--- src/rtl/clause_loader.sv ---
// clause_loader: assembles WORD_W stream words into clauses and writes them to a clause BRAM.
// Define CLAUSE_CHECKSUM_EN to add an XOR trailer check after the last clause.
module clause_loader #(
    parameter int IMG_WIDTH    = 32,
    parameter int IMG_HEIGHT   = 32,
    parameter int CLAUSEN      = 10,
    parameter int CLASSN       = 5,
    parameter int CLAUSE_WIDTH = (35 + IMG_HEIGHT + IMG_WIDTH) * 2,
    parameter int WORD_W       = 32,
    localparam int NWORDS      = (CLAUSE_WIDTH + WORD_W - 1) / WORD_W,
    localparam int ADDR_W      = $clog2(CLASSN * CLAUSEN)
) (
    input  logic                     clk,
    input  logic                     rst,
    input  logic                     start,
    input  logic [$clog2(CLAUSEN):0] clauses,
    input  logic                     coa,
    input  logic [WORD_W-1:0]        s_data,
    input  logic                     s_valid,
    output logic                     s_ready,
    output logic                     wea,
    output logic [ADDR_W-1:0]        bram_addr_a,
    output logic [CLAUSE_WIDTH-1:0]  clause_write,
    output logic                     busy,
    output logic                     load_done,
    output logic                     chk_err
);
    localparam int TOT_W = $clog2(CLASSN * CLAUSEN + 1);
    localparam int WC_W  = $clog2(NWORDS + 1);
    typedef enum logic [2:0] {
        IDLE, LOAD, WRITE,
`ifdef CLAUSE_CHECKSUM_EN
        CHECK,
`endif
        DONE
    } state_t;
`ifdef CLAUSE_CHECKSUM_EN
    localparam state_t FIN = CHECK;
    logic [WORD_W-1:0] acc_q, acc_d;
    logic chk_q, chk_d;
`else
    localparam state_t FIN = DONE;
`endif
    state_t state_q, state_d;
    logic [TOT_W-1:0] total_q, total_d, cnt_q, cnt_d, tot;
    logic [WC_W-1:0] wcnt_q, wcnt_d;
    logic [CLAUSE_WIDTH-1:0] asm_q, asm_d;
    logic [ADDR_W-1:0] addr_q, addr_d;
    logic wea_q, wea_d, rdy_q, rdy_d, busy_q, busy_d, done_q, done_d;
    logic take, last;

    always_comb begin
        tot = coa ? TOT_W'(clauses) : TOT_W'(CLASSN * clauses);
        take = s_valid && rdy_q;
        last = wcnt_q == WC_W'(NWORDS - 1);
        state_d = state_q;
        total_d = total_q;
        cnt_d = cnt_q;
        wcnt_d = wcnt_q;
        asm_d = asm_q;
`ifdef CLAUSE_CHECKSUM_EN
        acc_d = acc_q;
        chk_d = chk_q;
`endif
        case (state_q)
            IDLE: if (start) begin
                total_d = tot;
                cnt_d = '0;
                wcnt_d = '0;
`ifdef CLAUSE_CHECKSUM_EN
                acc_d = '0;
                chk_d = 1'b0;
`endif
                state_d = tot == '0 ? FIN : LOAD;
            end
            LOAD: if (take) begin
                // bits of the last word beyond CLAUSE_WIDTH fall off here
                for (int b = 0; b < CLAUSE_WIDTH; b++)
                    if (b / WORD_W == int'(wcnt_q)) asm_d[b] = s_data[b % WORD_W];
`ifdef CLAUSE_CHECKSUM_EN
                acc_d = acc_q ^ s_data;
`endif
                wcnt_d = last ? '0 : wcnt_q + 1'b1;
                state_d = last ? WRITE : LOAD;
            end
            WRITE: begin
                cnt_d = cnt_q + 1'b1;
                state_d = cnt_d < total_q ? LOAD : FIN;
            end
`ifdef CLAUSE_CHECKSUM_EN
            CHECK: if (take) begin
                chk_d = s_data != acc_q;
                state_d = DONE;
            end
`endif
            default: state_d = IDLE;
        endcase
        wea_d = state_d == WRITE;
        addr_d = wea_d ? ADDR_W'(cnt_d) : addr_q;
`ifdef CLAUSE_CHECKSUM_EN
        rdy_d = state_d == LOAD || state_d == CHECK;
`else
        rdy_d = state_d == LOAD;
`endif
        busy_d = state_d != IDLE;
        done_d = state_d == DONE;
    end

    always_ff @(posedge clk) begin
        if (rst) begin
            state_q <= IDLE;
            total_q <= '0;
            cnt_q <= '0;
            wcnt_q <= '0;
            asm_q <= '0;
            addr_q <= '0;
            wea_q <= 1'b0;
            rdy_q <= 1'b0;
            busy_q <= 1'b0;
            done_q <= 1'b0;
`ifdef CLAUSE_CHECKSUM_EN
            acc_q <= '0;
            chk_q <= 1'b0;
`endif
        end else begin
            state_q <= state_d;
            total_q <= total_d;
            cnt_q <= cnt_d;
            wcnt_q <= wcnt_d;
            asm_q <= asm_d;
            addr_q <= addr_d;
            wea_q <= wea_d;
            rdy_q <= rdy_d;
            busy_q <= busy_d;
            done_q <= done_d;
`ifdef CLAUSE_CHECKSUM_EN
            acc_q <= acc_d;
            chk_q <= chk_d;
`endif
        end
    end

    assign wea = wea_q;
    assign bram_addr_a = addr_q;
    assign clause_write = asm_q;
    assign s_ready = rdy_q;
    assign busy = busy_q;
    assign load_done = done_q;
`ifdef CLAUSE_CHECKSUM_EN
    assign chk_err = chk_q;
`else
    assign chk_err = 1'b0;
`endif
endmodule

--- config.mk ---
export PLATFORM = asap7
export DESIGN_NAME = clause_loader
export DESIGN_NICKNAME = d
export VERILOG_FILES = /design/src/rtl/clause_loader.sv
export SDC_FILE = /design/constraint.sdc
export NUM_CORES = 1
export LEC_CHECK = 0
export ABC_AREA = 1
export BUFFER_PORTS_ARGS = -buffer_cell BUFx2_ASAP7_75t_R
export CORE_MARGIN = 3
export CORE_UTILIZATION = 59
export CORNER = TC
export CTS_CLUSTER_DIAMETER = 30
export DETAILED_ROUTE_END_ITERATION = 7
export PLACE_DENSITY = 0.87
export SLEW_MARGIN = 20
export SYNTH_ARGS = -nofsm -noshare
export SYNTH_HDL_FRONTEND = slang
export SYNTH_SLANG_ARGS = --single-unit
--- constraint.sdc ---
# times in ps, capacitances in fF
create_clock -name clk -period 530 [get_ports clk]
set_input_delay 53 -clock clk [delete_from_list [all_inputs] [get_ports clk]]
set_output_delay 53 -clock clk [all_outputs]
set_load 0.5 [all_outputs]
--- asap7_excerpts/config.mk ---
# From asap7/config.mk (excerpt)
# The design's config.mk overrides what is set with ?=.
export DONT_USE_CELLS          = *x1p*_ASAP7* *xp*_ASAP7*
export DONT_USE_CELLS          += SDF* ICG*
export IO_PLACER_H             ?= M4
export IO_PLACER_V             ?= M5
export MIN_ROUTING_LAYER       ?= M2
export MIN_CLK_ROUTING_LAYER   ?= M4
export MAX_ROUTING_LAYER       ?= M7
--- asap7_excerpts/tech.lef ---
# From asap7/lef/asap7_tech_1x_201209.lef (excerpt)
LAYER M1
  TYPE ROUTING ;
  DIRECTION VERTICAL ;
  PITCH 0.036 ;
  WIDTH 0.018 ;
END M1
LAYER M2
  TYPE ROUTING ;
  DIRECTION HORIZONTAL ;
  WIDTH 0.018 ;
  PITCH 0.045 0.036 ;
END M2
LAYER M3
  TYPE ROUTING ;
  DIRECTION VERTICAL ;
  PITCH 0.036 ;
  WIDTH 0.018 ;
END M3
LAYER M4
  TYPE ROUTING ;
  DIRECTION HORIZONTAL ;
  PITCH 0.048 ;
  WIDTH 0.024 ;
END M4
LAYER M5
  TYPE ROUTING ;
  DIRECTION VERTICAL ;
  PITCH 0.048 ;
  WIDTH 0.024 ;
END M5
LAYER M6
  TYPE ROUTING ;
  DIRECTION HORIZONTAL ;
  PITCH 0.064 ;
  WIDTH 0.032 ;
END M6
LAYER M7
  TYPE ROUTING ;
  DIRECTION VERTICAL ;
  PITCH 0.064 ;
  WIDTH 0.032 ;
  TYPE ROUTING ;
  DIRECTION VERTICAL ;
END M7
# From asap7/lef/asap7sc7p5t_28_R_1x_220121a.lef (excerpt)
SITE asap7sc7p5t
  CLASS CORE ;
  SIZE 0.054 BY 0.270 ;
END asap7sc7p5t
--- asap7_excerpts/setRC.tcl ---
# From asap7/setRC.tcl (excerpt)
# Resistance in kohm and capacitance in fF, per um of wire. Final timing uses extracted values instead.
set_layer_rc -layer M2 -resistance 4.62311E-02 -capacitance 1.84542E-01
set_layer_rc -layer M3 -resistance 3.63251E-02 -capacitance 1.53955E-01
set_layer_rc -layer M4 -resistance 2.03083E-02 -capacitance 1.89434E-01
set_layer_rc -layer M5 -resistance 1.93005E-02 -capacitance 1.71593E-01
set_layer_rc -layer M6 -resistance 1.18619E-02 -capacitance 1.76146E-01
set_layer_rc -layer M7 -resistance 1.25311E-02 -capacitance 1.47030E-01
set_wire_rc -signal -resistance 3.23151E-02 -capacitance 1.73323E-01
set_wire_rc -clock -resistance 5.13971E-02 -capacitance 1.44549E-01
--- asap7_excerpts/cells.lib ---
/* An excerpt, not the whole library; the values are those that the flow read. Cells: for some kinds
   of gate, the type with the most instances after synthesis of run 1. It also covers part of the
   worst setup path after layout of run 1. Some of that path's arcs have their delay table, in full.
   Of an arc's conditions, only those that set its delay on the path are kept. Units and nominal
   conditions, the same in each file, are given once. Other cells, attributes and tables are
   omitted. */
/* asap7/lib/NLDM/asap7sc7p5t_INVBUF_RVT_TT_nldm_220122.lib.gz */
library (asap7sc7p5t_INVBUF_RVT_TT_nldm_211120) {
  delay_model : table_lookup;
  capacitive_load_unit (1,ff);
  leakage_power_unit : "1pW";
  time_unit : "1ps";
  voltage_unit : "1V";
  input_threshold_pct_fall : 50;
  input_threshold_pct_rise : 50;
  nom_temperature : 25;
  nom_voltage : 0.7;
  output_threshold_pct_fall : 50;
  output_threshold_pct_rise : 50;
  slew_lower_threshold_pct_fall : 10;
  slew_lower_threshold_pct_rise : 10;
  slew_upper_threshold_pct_fall : 90;
  slew_upper_threshold_pct_rise : 90;
  operating_conditions (PVT_0P7V_25C) {
    process : 1;
    temperature : 25;
    voltage : 0.7;
  }
  cell (INVx1_ASAP7_75t_R) {
    area : 0.04374;
    leakage_power () {
      value : 51.1588;
    }
    pin (Y) {
      direction : output;
      function : "!A";
      max_capacitance : 46.08;
    }
    pin (A) {
      direction : input;
      capacitance : 0.619928;
      rise_capacitance : 0.619928;
      fall_capacitance : 0.619647;
    }
  }
}
/* asap7/lib/NLDM/asap7sc7p5t_OA_RVT_TT_nldm_211120.lib.gz */
library (asap7sc7p5t_OA_RVT_TT_nldm_211120) {
  lu_table_template (delay_template_7x7_x1) {
    variable_1 : input_net_transition;
    variable_2 : total_output_net_capacitance;
  }
  cell (OA211x2_ASAP7_75t_R) {
    area : 0.11664;
    pin (Y) {
      direction : output;
      function : "(A1 * B * C) + (A2 * B * C)";
      max_capacitance : 92.16;
      timing () {
        related_pin : "B";
        timing_sense : positive_unate;
        timing_type : combinational;
        when : "(A1 * A2 * C)";
        cell_fall (delay_template_7x7_x1) {
          index_1 ("5, 10, 20, 40, 80, 160, 320");
          index_2 ("1.44, 2.88, 5.76, 11.52, 23.04, 46.08, 92.16");
          values ( \
            "35.09, 39.0991, 45.5272, 56.2338, 75.6081, 113.393, 188.486", \
            "36.8354, 40.8781, 47.2683, 57.9714, 77.4708, 115.231, 190.341", \
            "40.1358, 44.159, 50.5925, 61.3056, 80.8182, 118.601, 193.693", \
            "47.7278, 51.6978, 58.1822, 68.9126, 88.4301, 126.244, 201.343", \
            "61.6576, 65.7377, 72.195, 82.9658, 102.491, 140.269, 215.308", \
            "82.877, 87.5061, 94.5731, 105.796, 125.486, 163.275, 238.28", \
            "113.474, 118.779, 126.622, 138.773, 158.961, 196.839, 271.905" \
          );
        }
      }
    }
    pin (A1) {
      direction : input;
      capacitance : 0.488092;
      rise_capacitance : 0.483123;
      fall_capacitance : 0.488092;
    }
    pin (A2) {
      direction : input;
      capacitance : 0.516908;
      rise_capacitance : 0.516651;
      fall_capacitance : 0.516908;
    }
    pin (B) {
      direction : input;
      capacitance : 0.393812;
      rise_capacitance : 0.393812;
      fall_capacitance : 0.387549;
    }
    pin (C) {
      direction : input;
      capacitance : 0.404454;
      rise_capacitance : 0.404454;
      fall_capacitance : 0.395856;
    }
  }
}
/* asap7/lib/NLDM/asap7sc7p5t_SEQ_RVT_TT_nldm_220123.lib */
library (asap7sc7p5t_SEQ_RVT_TT_nldm_220123) {
  cell (DFFHQNx1_ASAP7_75t_R) {
    area : 0.2916;
    leakage_power () {
      value : 229.737;
    }
    pin (QN) {
      direction : output;
      function : "IQN";
      max_capacitance : 46.08;
    }
    pin (CLK) {
      direction : input;
      capacitance : 0.474736;
      rise_capacitance : 0.474467;
      fall_capacitance : 0.474736;
    }
    pin (D) {
      direction : input;
      capacitance : 0.558822;
      rise_capacitance : 0.558822;
      fall_capacitance : 0.555706;
    }
    ff (IQN,IQNN) {
      clocked_on : "CLK";
      next_state : "!D";
    }
  }
}
/* asap7/lib/NLDM/asap7sc7p5t_SIMPLE_RVT_TT_nldm_211120.lib.gz */
library (asap7sc7p5t_SIMPLE_RVT_TT_nldm_211120) {
  lu_table_template (delay_template_7x7_x1) {
    variable_1 : input_net_transition;
    variable_2 : total_output_net_capacitance;
  }
  cell (NAND2x1_ASAP7_75t_R) {
    area : 0.08748;
    leakage_power () {
      value : 91.2355;
    }
    pin (Y) {
      direction : output;
      function : "(!A) + (!B)";
      max_capacitance : 46.08;
    }
    pin (A) {
      direction : input;
      capacitance : 0.990183;
      rise_capacitance : 0.990183;
      fall_capacitance : 0.953971;
    }
    pin (B) {
      direction : input;
      capacitance : 0.990331;
      rise_capacitance : 0.988843;
      fall_capacitance : 0.990331;
    }
  }
  cell (NOR2x2_ASAP7_75t_R) {
    area : 0.1458;
    pin (Y) {
      direction : output;
      function : "(!A * !B)";
      max_capacitance : 92.16;
      timing () {
        related_pin : "B";
        timing_sense : negative_unate;
        timing_type : combinational;
        cell_rise (delay_template_7x7_x1) {
          index_1 ("5, 10, 20, 40, 80, 160, 320");
          index_2 ("1.44, 2.88, 5.76, 11.52, 23.04, 46.08, 92.16");
          values ( \
            "8.34589, 11.2507, 17.0118, 28.2723, 50.7796, 95.738, 185.601", \
            "9.89096, 12.8734, 18.6496, 29.9308, 52.5435, 97.4514, 187.264", \
            "12.4282, 16.01, 21.7877, 33.1574, 55.6265, 100.49, 190.381", \
            "15.8227, 20.4957, 27.949, 39.6375, 62.1807, 107.256, 196.874", \
            "20.1114, 26.5314, 36.6688, 52.0416, 75.9927, 120.925, 210.315", \
            "25.5267, 34.1195, 47.5992, 68.4126, 100.217, 147.987, 238.288", \
            "32.1251, 43.3743, 61.5303, 89.5269, 132.023, 196.224, 293.337" \
          );
        }
      }
    }
    pin (A) {
      direction : input;
      capacitance : 1.93079;
      rise_capacitance : 1.86264;
      fall_capacitance : 1.93079;
    }
    pin (B) {
      direction : input;
      capacitance : 2.05083;
      rise_capacitance : 2.05083;
      fall_capacitance : 2.04352;
    }
  }
}
Cells and area after synthesis of run 1, for the excerpt's cell types
Cells by type: INVx1 (count 265, total area 11.591 µm²); DFFHQNx1 (count 225, total area 65.610 µm²); NAND2x1 (count 178, total area 15.571 µm²); OA211x2 (count 167, total area 19.479 µm²); NOR2x2 (count 3, total area 0.437 µm²); types not in the excerpt (27) (count 249, total area 26.842 µm²); all cells (count 1087, total area 139.531 µm²).

Worst setup path after layout of run 1, arc by arc
With extracted wires. A load is pins plus wire; the timer also models wire resistance, so a delay can differ from the table's value at that load.

Path kind: register to register. Launch clock arrival: 97.6 ps.

Arc by arc: DFFHQNx1 (arc CLK to QN, transitions rise to fall, wire delay to the input 0.0 ps, input slew 15.5 ps, fanout 6, output load 6.09 fF, arc delay 76.0 ps); INVx4 (arc A to Y, transitions fall to rise, wire delay to the input 0.2 ps, input slew 56.6 ps, fanout 2, output load 3.24 fF, arc delay 17.8 ps); NAND2x2 (arc B to Y, transitions rise to fall, wire delay to the input 0.3 ps, input slew 20.6 ps, fanout 3, output load 1.93 fF, arc delay 11.4 ps); OR3x2 (arc A to Y, transitions fall to fall, wire delay to the input 0.1 ps, input slew 15.5 ps, fanout 5, output load 6.87 fF, arc delay 47.6 ps); NOR2x2 (arc B to Y, transitions fall to rise, wire delay to the input 1.2 ps, input slew 34.7 ps, fanout 2, output load 1.58 fF, arc delay 15.3 ps); AND3x2 (arc A to Y, transitions rise to rise, wire delay to the input 0.2 ps, input slew 18.1 ps, fanout 29, output load 26.34 fF, arc delay 80.8 ps); BUFx6f (arc A to Y, transitions rise to rise, wire delay to the input 6.5 ps, input slew 131.5 ps, fanout 36, output load 30.97 fF, arc delay 52.0 ps); NAND2x1 (arc B to Y, transitions rise to fall, wire delay to the input 14.1 ps, input slew 70.6 ps, fanout 1, output load 0.57 fF, arc delay 14.2 ps); OA211x2 (arc B to Y, transitions fall to fall, wire delay to the input 0.1 ps, input slew 17.8 ps, fanout 1, output load 0.88 fF, arc delay 37.8 ps).

Arrival: 473.0 ps. Data required time: 617.2 ps. Slack: 144.2 ps.

==> key figures, run 1 <==
Run
  – Max-cap viol count: 0

Worst setup path
  – R2r setup slk: 144 ps
  – Slowest cell delay on critical path: 81 ps
  – Reg2reg end: clause_write[152]
  – Worst endpoint required time: 617 ps
  – Worst setup EP type: flip-flop
  – CP Cell Sequence: INVx4 -> NAND2x2 -> OR3x2 -> NOR2x2 -> AND3x2 -> BUFx6f -> NAND2x1 -> OA211x2
  – Slowest cell on the critical path: AND3x2
  – Reg2reg start: state_q[0]
  – Setup crit end: clause_write[152]
  – Startpoint types: flip-flop
  – Crit path kind: flip-flop to flip-flop
  – Max Fanout on Critical Path: 36
  – WP data arrival: 473 ps
  – Critical path startpoint: state_q[0]
  – R2r worst-path depth: 8

Detailed routing
  – Routed Wire Length: 3507 microns
  – Via count: 10,171
  – Vias/cell: 6.882
  – Initial DRC count: 263
  – Antenna Nets Post-Route: 0
  – Remaining DRCs: 0
  – Routed len/inst: 2.373 microns
  – 1st-pass router iterations: 4

Global route
  – M2 usage: 18.25%
  – GR Overflow Total: 0
  – First-pass GRT wire length: 5171 microns
  – Number of global-route vias before repair: 9,083
  – M3 usage: 16.77%
  – GR Util All Layers: 8.800%
  – Busiest grt layer: M2
  – Maximum number of pins on one net before global-route repair: 104
  – M4 usage: 5.512%

Clock network
  – CTS buffer count: 27
  – Max clock buf depth: 3
  – TritonCTS Sinks: 225
  – Setup Fix Bufs, Post-CTS: 0
  – CTS tree: done
  – H-tree depth: 1
  – CTS clock-pin slew for the worst setup and hold paths: 15 ps
  – Skew-Pair Late Insertion Delay: 98 ps
  – Clock Root Buffer: BUFx4
  – Post-cts sizing count: 0

Final layout
  – # diodes: 0
  – Fill count: 1,119
  – Nets: 1,387
  – Fin util: 70.89%
  – Non-Filler Instances: 1,478
  – Area delta synth->final: 17.81%
  – Share of cells above drive strength 1: 46.12%
  – Finished Cell Area: 164.4 sq um

STA
  – Least-Margin Pin Slew: 203.3 ps
  – Final worst slack: 144.2 ps
  – Tcrit/Tclk final: 72.79%
  – Final TNS setup: 0 ps
  – Relative slew slack: 36.46%
  – Skew final: 6.206 ps
  – Slew Limit Fails: 0
  – Final setup fails: 0
  – RSZ-0062 raised after global routing: false
  – Fmax: 2592 MHz
  – Min Tclk post-route: 385.8 ps
  – Hold Slack: 8.084 ps
  – Hold violation count in the final report: 0

Synth
  – Yosys top cell by area: DFFHQNx1
  – Mapped Cells: 1,087
  – Synth Warn #: 1
  – Mapped Nets: 1,129
  – Synth top cells by count: INVx1 (265), DFFHQNx1 (225), NAND2x1 (178)
  – Syn Area/Cell: 0.1284 sq um
  – Mapped Area: 139.5 sq um
  – Synthesized flop and latch total: 225
  – Post-synth cell types: 32
  – Register area share after synthesis: 47.02%
  – Leading post-synthesis cells by cell area: DFFHQNx1 (47%), OA211x2 (14%), NAND2x1 (11%), INVx1 (8.3%), OA21x2 (6.2%)
  – Asr flop ratio synth: 0%
  – Top FF cell, synth: DFFHQNx1
  – Synth top area share: 47.02%
  – Most common cell in the synthesized netlist: INVx1

Floorplanning
  – Core box area: 231.9 sq um
  – Starting Density: 60.17%
  – Total Die Area: 457.0 sq um
  – FP Rows: 56
  – Die span in y: 21.38 microns
  – Die W: 21.38 microns
  – # IOs: 251

Hold path
  – Hold Path Class: input port to flip-flop

Pwr
  – Pleak: 169.7 nW
  – Max VDD drop: 3.573 mV
  – Pwr per Cell Area: 6199 nW/um^2
  – Total Power: 1.019 mW

Placed design
  – Placed Area: 154.1 sq um
  – Dpl cells: 1,386
  – HPWL Detailed: 2640 microns
  – Routability cong.: 0.5384
  – PortBufs: 249
  – Setup WS pre-CTS: 160.4 ps

Status
  – Status: completed
-- flip-flops by register name, indices dropped and copies added (netlist names) --
signal / flops
bram_addr_a: 6
busy: 1
clause_write: 198
cnt_q: 6
load_done: 1
s_ready: 1
state_q: 2
total_q: 6
wcnt_q: 3
wea: 1
-- final cells by class --
cell class / count / area, sq um / share of cell area, %
Multi-Input combinational cell: 523 / 54.09 / 32.91
Inverter: 269 / 11.88 / 7.229
Sequential cell: 225 / 65.61 / 39.91
Timing Repair Buffer: 298 / 22.23 / 13.53
Clock inverter: 1 / 0.07290 / 0.04435
Tap cell: 112 / 3.266 / 1.987
Clock buffer: 49 / 7.173 / 4.364
Tie cell: 1 / 0.04374 / 0.02661
-- logic make-up (layout without fill, tap and decap cells) --
group / Yosys count / after routing / share of synthesized area [%]
AOI/OAI and AO/OA: 293 / 293 / 23.38
xor gates and xnor gates: 6 / 6 / 0.6897
buffers and inverters: 338 / 617 / 14.18
DFF: 225 / 225 / 47.02
other: 1 / 1 / 0.03135
and+or+nand+nor: 224 / 224 / 14.70
-- power breakdown --
part	switching [mW]	internal (mW)	total (mW)
Clock	0.177	0.249	0.427
Sequential	0.00398	0.515	0.519
Combinational	0.0418	0.0311	0.0730
Total	0.223	0.796	1.02
-- layout by cell type (no fill, tap or decap) --
cell type	netlist	layout
AND2x2	7	7
AND3x1	4	4
AND3x2	3	3
AND3x4	2	2
AND4x1	1	1
AO21x1	12	12
AO32x1	5	5
AOI21x1	13	13
AOI22x1	1	1
BUFx10	0	5
BUFx2	42	302
BUFx24	0	1
BUFx3	12	2
BUFx4	0	3
BUFx4f	0	7
BUFx6f	1	3
BUFx8	0	24
DFFHQNx1	225	225
INVx1	265	264
INVx2	3	3
INVx3	0	2
INVx4	1	1
NAND2x1	178	178
NAND2x2	1	1
NAND3x1	3	3
NOR2x1	15	15
NOR2x2	3	3
NOR3x1	2	2
OA211x2	167	167
OA21x2	85	85
OAI21x1	10	10
OR2x2	1	1
OR3x1	2	2
OR3x2	2	2
TIELOx1	1	1
XNOR2x2	4	4
XOR2x2	2	2
-- worst max-delay path: cells and delay by family, from the launching register on --
| family | cells | cell delay, ps |
|---|---|---|
| AND/OR/NAND/NOR | 5 | 169 |
| buffers and inverters | 2 | 70 |
| flip-flops | 1 | 76 |
| AO/OA/AOI/OAI | 1 | 38 |
-- how the worst min path moves through the flow --
| stage | endpoint | slack [ps] | cells past startpoint | start |
|---|---|---|---|---|
| floorplan | bram_addr_a[0] | 51 | 1 | bram_addr_a[0] |
| global placement | bram_addr_a[0] | 53 | 1 | bram_addr_a[0] |
| detailed placement | bram_addr_a[0] | 55 | 1 | bram_addr_a[0] |
| CTS | load_done | 5 | 3 | rst |
| global route | wea | 4 | 3 | s_valid |
| finish | load_done | 8 | 3 | rst |
-- repair_timing --
action	4_1_cts	5_1_grt
hold buffers	42	0
setup endpoints to repair	0	0
endpoints found under the hold margin	48	0
-- layer usage --
layer / wire length, microns / up-vias / share of wire (%)
M1: - / 3947 / -
M2: 1192 / 5361 / 34
M3: 1564 / 707 / 45
M4: 565 / 156 / 16
M5: 185 / 0 / 5.3
M6: 0 / 0 / 0
M7: 0 / - / 0
No activity file was read; power rests on OpenSTA's default activity.
==> run 2: changes to the inputs <==
--- a/config.mk
+++ b/config.mk
@@ -5,14 +5,14 @@
 export SDC_FILE = /design/constraint.sdc
 export NUM_CORES = 1
 export LEC_CHECK = 0
-export ABC_AREA = 1
+export ABC_AREA = 0
 export BUFFER_PORTS_ARGS = -buffer_cell BUFx2_ASAP7_75t_R
 export CORE_MARGIN = 3
-export CORE_UTILIZATION = 59
+export CORE_UTILIZATION = 49
 export CORNER = TC
 export CTS_CLUSTER_DIAMETER = 30
 export DETAILED_ROUTE_END_ITERATION = 7
-export PLACE_DENSITY = 0.87
+export PLACE_DENSITY = 0.78
 export SLEW_MARGIN = 20
 export SYNTH_ARGS = -nofsm -noshare
 export SYNTH_HDL_FRONTEND = slang
==> constraint.sdc (replaced) <==
# times in ps, capacitances in fF
create_clock -name clk -period 310 [get_ports clk]
set_input_delay 31 -clock clk [delete_from_list [all_inputs] [get_ports clk]]
set_output_delay 31 -clock clk [all_outputs]
set_load 0.5 [all_outputs]
==> run 2 against run 1 <==
Clock skew up 0.47 ps. Combinational power rose by 36%. Count of clock-buffer cells in the layout decreased by 5. Register-to-register slack lost 130 ps. Sequential share of layout area fell by 0.24 points. Setup slack got worse by 130 ps. Worst hold slack got worse by 3.1 ps. Sequential power is 69% higher. Utilization shrank 9.1 points. Critical path type unchanged. Highest routed layer is now M6.
==> key figures, run 2 <==
Detailed routing
  – Routed len/inst: 2.463 microns (+3.8%)
  – Remaining DRCs: 0 (unchanged)
  – Antenna Nets Post-Route: 0 (unchanged)
  – 1st-pass router iterations: 4 (unchanged)
  – WL M4: 514 microns (-9.0%)
  – M2 WL: 1274 microns (+6.9%)
  – Vias/cell: 6.942 (+0.87%)
  – Initial DRC count: 269 (+2.3%)
  – M3 Wirelength: 1668 microns (+6.6%)
  – Routed Wire Length: 3668 microns (+4.6%)
  – Via count: 10,336 (+1.6%)

Final layout
  – # diodes: 0 (unchanged)
  – Area occupied by multi-input gates: 52.82 sq um (-2.3%)
  – Most common library cell in the layout ignoring fill and taps: BUFx2
  – Fin util: 61.77% (-9.1 points)
  – Register area: 65.61 sq um (unchanged)
  – Area delta synth->final: 23.00%
  – Max FFs per register: 198 (unchanged)
  – Nets: 1,396 (+0.65%)
  – Commonest non-fill, non-tap cells in the layout: BUFx2 (334), INVx1 (225), DFFHQNx1 (225)
  – Share of cells above drive strength 1: 46.82% (+0.70 points)
  – Fill count: 1,433 (+28%)

STA
  – Final TNS setup: 0 ps (unchanged)
  – RSZ-0062 raised after global routing: false
  – Least-Margin Pin Slew: 187.5 ps (-15.86 ps)
  – Skew final: 6.671 ps (+0.4658 ps)
  – Min Tclk post-route: 297.4 ps (-88.41 ps)
  – Hold violation count in the final report: 0 (unchanged)
  – Relative slew slack: 41.42% (+5.0 points)
  – Slew Limit Fails: 0 (unchanged)
  – Fmax: 3363 MHz (+30%)
  – Tcrit/Tclk final: 95.93% (+23 points)
  – Final setup fails: 0 (unchanged)

Floorplanning
  – Starting Density: 50.22% (-10 points)
  – Core box area: 267.7 sq um (+15%)
  – Die span in y: 22.56 microns (+5.5%)
  – Die W: 22.56 microns (+5.5%)
  – # IOs: 251 (unchanged)
  – Total Die Area: 509.1 sq um (+11%)
  – FP Rows: 60 (+7.1%)

Worst setup path
  – R2r worst-path depth: 7 (-1)
  – Startpoint types: flip-flop
  – R2r setup slk: 13 ps (-132 ps)
  – Crit path kind: flip-flop to flip-flop
  – Worst setup EP type: flip-flop
  – WP data arrival: 379 ps (-94 ps)
  – Worst endpoint required time: 392 ps (-226 ps)
  – Reg2reg end: clause_write[117]
  – Reg2reg start: state_q[0]
  – Max Fanout on Critical Path: 50 (+39%)

Global route
  – Maximum number of pins on one net before global-route repair: 117 (+13%)
  – GR Overflow Total: 0 (unchanged)
  – Number of global-route vias before repair: 9,251 (+1.8%)
  – GR Util All Layers: 8.284% (-0.52 points)
  – First-pass GRT wire length: 5404 microns (+4.5%)

Clock network
  – H-tree depth: 1 (unchanged)
  – Post-cts sizing count: 0 (unchanged)
  – TritonCTS Sinks: 225 (unchanged)
  – CTS buffer count: 27 (unchanged)
  – CTS tree: done
  – CTS clock-pin slew for the worst setup and hold paths: 16 ps (about the same)
  – Skew-Pair Late Insertion Delay: 97 ps (about the same)
  – Max clock buf depth: 3 (unchanged)
  – Clock Root Buffer: BUFx4

Synth
  – Top FF cell, synth: DFFHQNx1
  – Yosys top cell by area: DFFHQNx1
  – Synthesized flop and latch total: 225 (unchanged)
  – Post-synth cell types: 33 (+3.1%)
  – Syn Area/Cell: 0.1284 sq um (about the same)
  – Mapped Area: 134.4 sq um (-3.7%)
  – Asr flop ratio synth: 0% (unchanged)
  – Mapped Cells: 1,047 (-3.7%)
  – Register area share after synthesis: 48.81% (+1.8 points)
  – Leading post-synthesis cells by cell area: DFFHQNx1 (49%), OA211x2 (18%), NAND2x1 (9.4%), INVx1 (7.4%), AO21x1 (5.3%)
  – Synth top area share: 48.81% (+1.8 points)
  – Synth top cells by count: INVx1 (226), DFFHQNx1 (225), OA211x2 (208)
  – Most common cell in the synthesized netlist: INVx1
  – Mapped Nets: 1,089 (-3.5%)
  – Synth Warn #: 1 (unchanged)

Pwr
  – Max VDD drop: 5.932 mV (+66%)
  – Pleak: 175.5 nW (+3.5%)
  – Pwr per Cell Area: 9919 nW/um^2 (+60%)

Placed design
  – Routability cong.: 0.5524 (+2.6%)
  – PortBufs: 249 (unchanged)
  – HPWL Detailed: 2624 microns (-0.61%)

Run
  – Max-cap viol count: 0 (unchanged)

Hold path
  – Hold Startpoint: s_data[29]
  – Hold Path Class: input port to flip-flop
  – Hold depth: 4 (+1)
  – Hold Path Sink: clause_write[93]

Status
  – Status: completed
run 2: critical path, cell delays in order, from the launching register on:
cell,delay (ps)
DFFHQNx1,54
INVx1,16
AND4x2,44
NAND2x1,17
OR3x1,37
BUFx10,36
NAND2x1,25
OA211x2,30
run 2: through the flow:
step / setup slack, ps / hold slack [ps] / std cells / total power [mW] / cell area (sq um)
after floorplan: 2.394 / 26.69 / 1047 / 0.9553 / 134.4
after global placement: 25.74 / 68.65 / 1369 / 0.9872 / 153.5
after detailed placement: 23.80 / 68.59 / 1369 / 0.9874 / 153.5
after CTS: 15.17 / 2.232 / 1489 / 1.644 / 165.4
after global routing: 4.388 / 0.9394 / 1489 / 1.676 / 165.4
final: 12.61 / 4.934 / 1489 / 1.640 / 165.4
run 2: routing by layer:
| layer | share of wire (%) | track usage [%] | vias up |
|---|---|---|---|
| M7 | 0 | 0 | - |
| M6 | 0.11 | 0 | 0 |
| M5 | 5.6 | 2.544 | 4 |
| M4 | 14 | 4.614 | 177 |
| M3 | 45 | 16.14 | 667 |
| M2 | 35 | 17.22 | 5457 |
| M1 | - | - | 4031 |
run 2: how the worst max path moves through the flow:
stage	startpoint	to	slack [ps]	cells after the start
after CTS	state_q[0]	clause_write[39]	15	7
after floorplan	state_q[0]	clause_write[131]	2	8
final	state_q[0]	clause_write[117]	13	7
after global routing	state_q[0]	clause_write[46]	4	7
after detailed placement	state_q[0]	clause_write[39]	24	7
after global placement	state_q[0]	clause_write[48]	26	7
run 2: what timing repair did:
action / 4_1_cts / 5_1_grt
hold buffers: 76 / 0
setup buffers: 0 / 0
hold endpoints to repair: 214 / 0
run 2: cell type report:
cell class | instances | share of cell area, %
Clock buffer | 44 | 3.792
Inverter | 226 | 5.996
Multi-Input combinational cell | 516 | 31.95
Sequential cell | 225 | 39.68
Tap cell | 120 | 2.116
Tie cell | 1 | 0.02645
Timing Repair Buffer | 357 | 16.44
run 2: logic make-up after synthesis:
logic type,after synthesis,share of synthesized area (%)
adders and majority gates,1,0.09761
xor gates and xnor gates,6,0.7267
DFF,225,48.81
and+or+nand+nor,192,12.64
AOI/OAI and AO/OA,317,25.84
other,1,0.03254
buffers and inverters,305,11.87
run 2: power breakdown:
| part | internal [mW] | switching (mW) |
|---|---|---|
| logic | 0.0475 | 0.0518 |
| registers | 0.872 | 0.00350 |
| clock network | 0.368 | 0.297 |
| total | 1.29 | 0.352 |
